File: src/rtl/mul_share_pkg.sv
// rtl/mul_share_pkg.sv - shared types and width helpers for the multiplier sharing controller
package mul_share_pkg;

  typedef enum logic [1:0] {
    IDLE = 2'd0,
    RUN  = 2'd1,
    DONE = 2'd2
  } state_t;

  // A single requester still needs a one-bit id field.
  function automatic int idx_width(input int n);
    return (n > 1) ? $clog2(n) : 1;
  endfunction

  function automatic int cnt_width(input int n);
    return $clog2(n) + 1;
  endfunction

endpackage

File: src/rtl/mul_rr_arbiter.sv
// rtl/mul_rr_arbiter.sv - combinational round-robin picker, search starts just above last_grant
module mul_rr_arbiter
  import mul_share_pkg::*;
#(
  parameter int NREQ = 2,
  parameter int IDW  = idx_width(NREQ)
) (
  input  logic [NREQ-1:0] req_valid,
  input  logic [IDW-1:0]  last_grant,
  input  logic            en,
  output logic [NREQ-1:0] grant,
  output logic [IDW-1:0]  grant_idx
);

  logic found;
  int   pos;

  always_comb begin
    grant     = '0;
    grant_idx = '0;
    found     = 1'b0;
    pos       = 0;
    for (int k = 1; k <= NREQ; k++) begin
      pos = int'(last_grant) + k;
      if (pos >= NREQ) pos = pos - NREQ;
      for (int i = 0; i < NREQ; i++) begin
        if (en && !found && (i == pos) && req_valid[i]) begin
          found     = 1'b1;
          grant[i]  = 1'b1;
          grant_idx = IDW'(i);
        end
      end
    end
  end

endmodule

File: src/rtl/mul_share_ctrl.sv
// rtl/mul_share_ctrl.sv - one shift-add multiplier shared by NREQ requesters via round-robin
// Optional MUL_SKIP_ZERO_EN: zero operands bypass the iterations and respond after one cycle.
module mul_share_ctrl
  import mul_share_pkg::*;
#(
  parameter int N    = 32,
  parameter int NREQ = 2,
  parameter int IDW  = idx_width(NREQ)
) (
  input  logic              clk,
  input  logic              rst,
  input  logic [NREQ-1:0]   req_valid,
  output logic [NREQ-1:0]   req_ready,
  input  logic [NREQ*N-1:0] req_multiplier,
  input  logic [NREQ*N-1:0] req_multiplicand,
  output logic              rsp_valid,
  input  logic              rsp_ready,
  output logic [IDW-1:0]    rsp_id,
  output logic [2*N-1:0]    rsp_product,
  output logic              busy
);

  localparam int CW = cnt_width(N);

  state_t          state, state_next;
  logic [N-1:0]    mcand, mplr;
  logic [N:0]      acc;
  logic [CW-1:0]   cnt;
  logic [IDW-1:0]  id, last_grant, grant_idx;
  logic [NREQ-1:0] grant;
  logic [N-1:0]    sel_mplr, sel_mcand;
  logic [N:0]      sum;
  logic [2*N:0]    shifted;
  logic            take, last_iter, zero_op;

  mul_rr_arbiter #(.NREQ(NREQ), .IDW(IDW)) u_arb (
    .req_valid (req_valid),
    .last_grant(last_grant),
    .en        (state == IDLE),
    .grant     (grant),
    .grant_idx (grant_idx)
  );

  assign req_ready = grant;
  assign take      = |grant;
  assign busy      = (state != IDLE);
  assign last_iter = (cnt == CW'(N-1));

  always_comb begin
    sel_mplr  = '0;
    sel_mcand = '0;
    for (int i = 0; i < NREQ; i++) begin
      if (grant[i]) begin
        sel_mplr  = req_multiplier[i*N +: N];
        sel_mcand = req_multiplicand[i*N +: N];
      end
    end
  end

`ifdef MUL_SKIP_ZERO_EN
  assign zero_op = (sel_mplr == '0) || (sel_mcand == '0);
`else
  assign zero_op = 1'b0;
`endif

  // The carry out of the add lands in acc[N] and is shifted down into the product.
  assign sum     = mplr[0] ? (acc + {1'b0, mcand}) : acc;
  assign shifted = {sum, mplr} >> 1;

  always_comb begin
    state_next = state;
    case (state)
      IDLE:    if (take) state_next = zero_op ? DONE : RUN;
      RUN:     if (last_iter) state_next = DONE;
      DONE:    if (rsp_ready) state_next = IDLE;
      default: state_next = IDLE;
    endcase
  end

  always_ff @(posedge clk) begin
    if (rst) state <= IDLE;
    else     state <= state_next;
  end

  always_ff @(posedge clk) begin
    if (rst) begin
      mcand       <= '0;
      mplr        <= '0;
      acc         <= '0;
      cnt         <= '0;
      id          <= '0;
      last_grant  <= IDW'(NREQ-1);
      rsp_valid   <= 1'b0;
      rsp_id      <= '0;
      rsp_product <= '0;
    end else begin
      case (state)
        IDLE: begin
          if (take) begin
            mcand      <= sel_mcand;
            mplr       <= sel_mplr;
            id         <= grant_idx;
            last_grant <= grant_idx;
            acc        <= '0;
            cnt        <= '0;
            if (zero_op) begin
              rsp_valid   <= 1'b1;
              rsp_id      <= grant_idx;
              rsp_product <= '0;
            end
          end
        end
        RUN: begin
          acc  <= shifted[2*N:N];
          mplr <= shifted[N-1:0];
          cnt  <= cnt + CW'(1);
          if (last_iter) begin
            rsp_valid   <= 1'b1;
            rsp_id      <= id;
            rsp_product <= shifted[2*N-1:0];
          end
        end
        DONE: begin
          if (rsp_ready) rsp_valid <= 1'b0;
        end
        default: ;
      endcase
    end
  end

endmodule

File: config.mk
export PLATFORM = asap7
export DESIGN_NAME = mul_share_ctrl
export DESIGN_NICKNAME = d
export VERILOG_FILES = /design/src/rtl/mul_share_pkg.sv /design/src/rtl/mul_rr_arbiter.sv /design/src/rtl/mul_share_ctrl.sv
export SDC_FILE = /design/constraint.sdc
export NUM_CORES = 1
export LEC_CHECK = 0
export BUFFER_PORTS_ARGS = -buffer_cell BUFx4_ASAP7_75t_R
export CAP_MARGIN = 20
export CORE_MARGIN = 0.75
export CORE_UTILIZATION = 43
export CORNER = BC
export CTS_BUF_LIST = BUFx8_ASAP7_75t_R
export CTS_CLUSTER_DIAMETER = 20
export DETAILED_ROUTE_END_ITERATION = 7
export PLACE_DENSITY = 0.74
export SYNTH_ARGS = -nofsm -noshare
export SYNTH_HDL_FRONTEND = slang
export SYNTH_SLANG_ARGS = --single-unit
File: constraint.sdc
# times in ps, capacitances in fF
create_clock -name clk -period 500 [get_ports clk]
set_input_delay 50 -clock clk [delete_from_list [all_inputs] [get_ports clk]]
set_output_delay 50 -clock clk [all_outputs]
set_load 2 [all_outputs]
==> reports/metrics.cfg, run 1 <==
[detailed_routing]
drt-total-wl_um = 3560
m2Wirelength_um = 1440
num_vias = 11987
drtIter0Drc = 339
drc = 0
dr.pass1.iters = 4
wl_m4_um = 371
wl_m3_um = 1680
vias_per_cell = 7.70
drtAntennaViolNets = 0
wl_per_cell_um = 2.29

[synth]
syn_inst = 1285
synth-seq-cells = 172
ys_seq_area_share_pct = 31.2
synthesis.nets = 1419
postSynthAreaPerCell_sq_um = 0.125
yosysTopAreaCell = DFFHQNx1
async_flop_share_pct = 0
synth_top_cell_area_share_pct = 31.2
ys.flop_type = DFFHQNx1
ys_warn_count = 1
syn_area_sq_um = 161
synth_area_leaders = DFFHQNx1 31%, OA21x2 6.5%, AND2x2 5.2%
synth.distinct_cells = 41

[min_path]
worstHoldEndpoint = state[1]$_SDFFE_PP0P_
hold_depth = 3
min_from = rsp_ready
hold_path_class = primary input to register

[worst_setup_path]
crit_arrival_ps = 391
end_kind = register
rr_endpoint = rsp_product[8]$_SDFFE_PP0P_
worstPathRequired_ps = 541
startpoint_type = register
r2r_slack_ps = 150
path_class = register to register
cp_max_fo = 45
r2r_start = state[0]$_SDFFE_PP0P_
rr_worst_depth = 6

[clocking]
numCtsBuffers = 17
cts_buffer_depth = 2
postCtsSetupRepairBufs = 0
cts_hold_repair.buffers = 0
root_buffer = BUFx8
htree_levels = 4
clk_pin_slew_ps = 17
cts_resized = 0
clk_latency_ps = 51
cts_sinks = 172
cts_tree = built

[final_layout]
fin_nets = 1535
stdcell_count = 1556
antenna_cells = 0
syn_to_final_growth_pct = 14.6
drive_above_1_share_pct = 49.0

[timing]
tightest_slew_ps = 202
max_clock_freq_ghz = 2.86
min_period_ps = 350
finalMaxSlewViolations = 0
min_period_over_period_pct = 69.9
finalWorstSetupSlack_ps = 150
relSlewSlack_pct = 36.8
tns_ps = 0
setup_viol = 0
skew_ps = 4.83
hold_slack_ps = 25.5
finalHoldViolations = 0
rsz0062_at_grt = false

[pwr]
intPower_uw = 872
switchingPower_uw = 400
leakagePower_nw = 125
p_total_mw = 1.27
power_density_nw_per_um2 = 6920
pwr-share-comb_pct = 19.9
ir_worst_vdd_mv = 3.65
seqPwrFrac_pct = 45.4
pwr-share-clk_pct = 34.6
swShare_pct = 31.5

[global_routing]
grt_pass1_wl_um = 5530
gr-total-overflow = 0
grt_pass1_vias = 10987
grt_max_degree = 132
grt.total_usage_pct = 9.78

[placed_design]
gp_congestion = 0.573
io_buffers = 201
place_ws_ps = 155
post-place-cells = 1524
dp_hpwl_um = 2480

[floorplan]
rows = 71
coreArea_sq_um = 370
die_area_sq_um = 434
die_y_um = 20.8
ioPinCount = 202
fp.dieW_um = 20.8
start_util_pct = 43.4

[job]
drv_cap = 0

[outcome]
status = completed

power groups by stage:
stage / Combinational [mW] / Sequential [mW] / Clock [mW]
after floorplan: 0.218 / 0.583 / 0
after global placement: 0.252 / 0.597 / 0
after detailed placement: 0.253 / 0.597 / 0
after CTS: 0.254 / 0.579 / 0.443
after global routing: 0.265 / 0.580 / 0.457
final: 0.254 / 0.578 / 0.441
area by class of cell:
| type | instances | area [sq um] |
|---|---|---|
| repair buffers | 210 | 21.4 |
| clock buffers | 17 | 2.97 |
| flip-flops and latches | 172 | 50.2 |
| fillers | 1800 | 185 |
| clock inverters | 15 | 3.47 |
| well taps | 142 | 4.14 |
| multi-input cells | 847 | 95.2 |
| inverters | 153 | 6.72 |
cell families after synthesis:
kind of cell	share of synthesized area (%)
DFF	31.2
AOI/OAI and AO/OA	27.5
xor gates and xnor gates	7.90
adders and majority gates	2.09
buffers and inverters	9.49
and+or+nand+nor	21.8
sequential cells by signal, summed over array words and instances (netlist names):
signal       cells
mcand           32
rsp_id           1
last_grant       1
rsp_product     64
cnt              6
state            2
acc             32
rsp_valid        1
mplr            32
id               1
cells in the mapped netlist (7+ instances only):
cell        n
NOR2x1     71
AO22x1     34
AO21x1     21
OA21x2    103
OR4x1      12
XNOR2x2    39
XOR2x2     39
AND4x1      9
BUFx2     100
OR3x1      39
BUFx3      11
OA211x2    67
AND5x1      7
AND3x1     34
AND2x2     96
AO32x1     22
AO221x1    15
AO222x2    33
AOI21x1    13
OAI21x1    18
INVx1     153
NAND2x1    82
OR2x2      28
DFFHQNx1  172
MAJx2      24
cells in the final DEF, fill, tap and decap left out, types with 34 or more instances in the layout:
master and n:
AND2x2 96, AND3x1 34, AO22x1 34, BUFx4 201
DFFHQNx1 172, INVx1 153, NAND2x1 82, NOR2x1 71
OA211x2 67, OA21x2 103, OR3x1 39, XNOR2x2 39
XOR2x2 39
worst max-delay path, cell delays in order, from the launching register on:
cell      delay, ps
DFFHQNx1         50
INVx1            37
NAND2x1          51
OR4x2            97
BUFx3            52
NAND2x1          15
OA211x2          21
worst max-delay path by stage:
stage	start	to	slack (ps)	depth (start not counted)
final	state[0]$_SDFFE_PP0P_	rsp_product[8]$_SDFFE_PP0P_	150	6
after global routing	state[0]$_SDFFE_PP0P_	rsp_product[0]$_SDFFE_PP0P_	142	6
after CTS	state[0]$_SDFFE_PP0P_	rsp_product[8]$_SDFFE_PP0P_	158	6
after detailed placement	state[0]$_SDFFE_PP0P_	rsp_product[5]$_SDFFE_PP0P_	155	6
after global placement	state[0]$_SDFFE_PP0P_	rsp_product[5]$_SDFFE_PP0P_	161	6
after floorplan	acc[1]$_SDFFE_PP0P_	acc[27]$_SDFFE_PP0P_	190	11
routing by layer:
layer | vias up | share of wire (%) | track usage (%)
M1 | 4665 | - | -
M3 | 695 | 47 | 19.6
M5 | 0 | 1.9 | 1.51
M7 | - | 0 | 0
M2 | 6526 | 41 | 23.6
M4 | 101 | 10 | 2.81
M6 | 0 | 0 | 0
through the flow:
step,cell area [sq um],util (%)
floorplan,161,-
global placement,178,48.1
detailed placement,178,48.1
CTS,184,49.8
global route,184,49.8
finish,184,49.8
No activity file was read; power rests on OpenSTA's default activity.
==> run 2, diff against run 1 <==
--- a/config.mk
+++ b/config.mk
@@ -5,6 +5,7 @@
 export SDC_FILE = /design/constraint.sdc
 export NUM_CORES = 1
 export LEC_CHECK = 0
+export ABC_AREA = 1
 export BUFFER_PORTS_ARGS = -buffer_cell BUFx4_ASAP7_75t_R
 export CAP_MARGIN = 20
 export CORE_MARGIN = 0.75
==> constraint.sdc (replaced) <==
# times in ps, capacitances in fF
create_clock -name clk -period 330 [get_ports clk]
set_input_delay 33 -clock clk [delete_from_list [all_inputs] [get_ports clk]]
set_output_delay 33 -clock clk [all_outputs]
set_load 2 [all_outputs]
==> run 2 against run 1 <==
Net effect:
- combinational power increased by 72%
- sequential share of layout area decreased by 2.2 points
- sequential cell count unchanged
- worst setup slack got worse by 100 ps
- sequential power up 51%
- synthesized cell count rose by 14%
- design area rose by 8.9%
- non-clock buffer count up 6
- critical endpoint is now req_ready[0]
- largest cell class unchanged
- largest power group unchanged
- highest routed layer unchanged
==> reports/metrics.cfg, run 2 <==
[timing]
max_clock_freq_ghz = 3.58
finalMaxSlewViolations = 0
finalWorstSetupSlack_ps = 50.8
min_period_ps = 279
tightest_slew_ps = 137
min_period_over_period_pct = 84.6
relSlewSlack_pct = 57.3
skew_ps = 5.00
finalHoldViolations = 0
rsz0062_at_grt = false
tns_ps = 0
hold_slack_ps = 5.38
setup_viol = 0

[synth]
synth_top_cell_area_share_pct = 28.6
synthesis.nets = 1605
synth-seq-cells = 172
synth_common_cells = 205 x INVx1, 172 x DFFHQNx1, 156 x NOR2x1
synth.distinct_cells = 36
yosysTopAreaCell = DFFHQNx1
postSynthAreaPerCell_sq_um = 0.119
ys_warn_count = 1
async_flop_share_pct = 0
ys_seq_area_share_pct = 28.6
syn_area_sq_um = 175
synth.most_common_cell = INVx1
ys.flop_type = DFFHQNx1
synth_area_leaders = DFFHQNx1 29%, NOR2x1 7.8%, AOI21x1 6.7%
syn_inst = 1471

[clocking]
postCtsSetupRepairBufs = 0
htree_levels = 4
clk_latency_ps = 53
numCtsBuffers = 17
clk_pin_slew_ps = 17
cts_tree = built
cts_resized = 0
cts_hold_repair.buffers = 0
cts_buffer_depth = 2
cts_sinks = 172
root_buffer = BUFx8

[worst_setup_path]
path_class = register to output pin
r2r_slack_ps = 68
startpoint_type = register
r2r_start = acc[1]$_SDFFE_PP0P_
rr_endpoint = acc[15]$_SDFFE_PP0P_
end_kind = output pin
worstPathRequired_ps = 297
rr_worst_depth = 12
crit_arrival_ps = 246
cp_max_fo = 67

[final_layout]
regMostFlops = rsp_product
drive_above_1_share_pct = 34.9
fin_nets = 1746
largest_register_ffs = 64
layout_commonest_cell = INVx1
final_cell_mix = 204 x INVx1, 201 x BUFx4, 172 x DFFHQNx1
antenna_cells = 0
syn_to_final_growth_pct = 14.3

[min_path]
min_from = rsp_ready
hold_path_class = primary input to register
worstHoldEndpoint = rsp_valid$_SDFFE_PP0P_
hold_depth = 3

[floorplan]
fp.dieW_um = 21.7
die_area_sq_um = 470
ioPinCount = 202
start_util_pct = 43.6
coreArea_sq_um = 402
rows = 74
die_y_um = 21.7

[placed_design]
io_buffers = 201
gp_congestion = 0.598
place_ws_ps = 70.2
dp_hpwl_um = 2830

[detailed_routing]
drtIter0Drc = 292
wl_per_cell_um = 2.12
drt-total-wl_um = 3750
dr.pass1.iters = 4
vias_per_cell = 7.09
drtAntennaViolNets = 0
drc = 0
num_vias = 12577

[pwr]
leakagePower_nw = 131
power_density_nw_per_um2 = 9930
ir_worst_vdd_mv = 3.79

[global_routing]
gr-total-overflow = 0
grt.total_usage_pct = 9.81
grt_pass1_vias = 12051
grt_pass1_wl_um = 6020
grt_max_degree = 76

[outcome]
status = completed

[job]
drv_cap = 0

run 2: cell count changes in the layout (fill, tap and decap cells not counted), sizes merged, moves of 23 or more:
cell   before  now
NOR2       71  179
AOI21      13  101
AO21       21   97
OAI21      18   90
OA211      67    4
INV       160  220
OR3        39    0
AO222      33    0
NAND2      82  115
MAJ        24    1
run 2: layout make-up:
type                       count  area (sq um)
clock inverter                14          3.72
multi-input combinational    990           107
sequential                   172          50.2
timing repair buffer         216          22.1
inverter                     215          9.59
tap                          148          4.32
clock buffer                  18          3.15
fill                        2108           202
run 2: worst max path at each step:
stage / end / slack [ps] / cells past startpoint / from
global placement: acc[27]$_SDFFE_PP0P_ / 74 / 13 / acc[1]$_SDFFE_PP0P_
detailed placement: acc[27]$_SDFFE_PP0P_ / 70 / 13 / acc[1]$_SDFFE_PP0P_
CTS: req_ready[0] / 50 / 5 / state[0]$_SDFFE_PP0P_
floorplan: acc[15]$_SDFFE_PP0P_ / 91 / 12 / acc[1]$_SDFFE_PP0P_
finish: req_ready[0] / 51 / 5 / state[0]$_SDFFE_PP0P_
global route: req_ready[0] / 39 / 5 / state[0]$_SDFFE_PP0P_
run 2: cell families after synthesis:
group                    synth area share [%]
buffers and inverters                    10.2
flip-flops                               28.6
AND/OR/NAND/NOR                          24.3
adder cells (fa/ha/maj)                 0.191
AO/OA/AOI/OAI                            30.4
XOR/XNOR                                 6.38
run 2: worst max-delay path, cell delays in order, from the launching register on:
cell and delay, ps:
DFFHQNx1 52, AND2x2 22, INVx2 8, NOR2x1 14
BUFx3 52, BUFx4 37
run 2: per-layer routing:
layer	track usage (%)	wire length, um	up-vias	share of wire (%)
M1	-	-	5028	-
M2	22.5	1460	6745	39
M3	20.2	1860	653	50
M4	2.54	314	151	8.4
M5	2.38	114	0	3.0
M6	0	0	0	0
M7	0	0	-	0
run 2: stage by stage:
step | power (mW) | cells | area (sq um) | utilization (%)
after CTS | 2.00 | 1773 | 200 | 49.8
after global placement | 1.33 | 1741 | 194 | 48.1
final | 1.99 | 1773 | 200 | 49.8
after global routing | 2.04 | 1773 | 200 | 49.8
after detailed placement | 1.34 | 1741 | 194 | 48.1
after floorplan | 1.26 | 1471 | 175 | -
run 2: report_power, final:
part | total [mW] | leakage [nW] | internal, mW | switching, mW
clock network | 0.681 | 4.45 | 0.297 | 0.384
logic | 0.437 | 98.1 | 0.211 | 0.227
registers | 0.871 | 28.1 | 0.833 | 0.0373
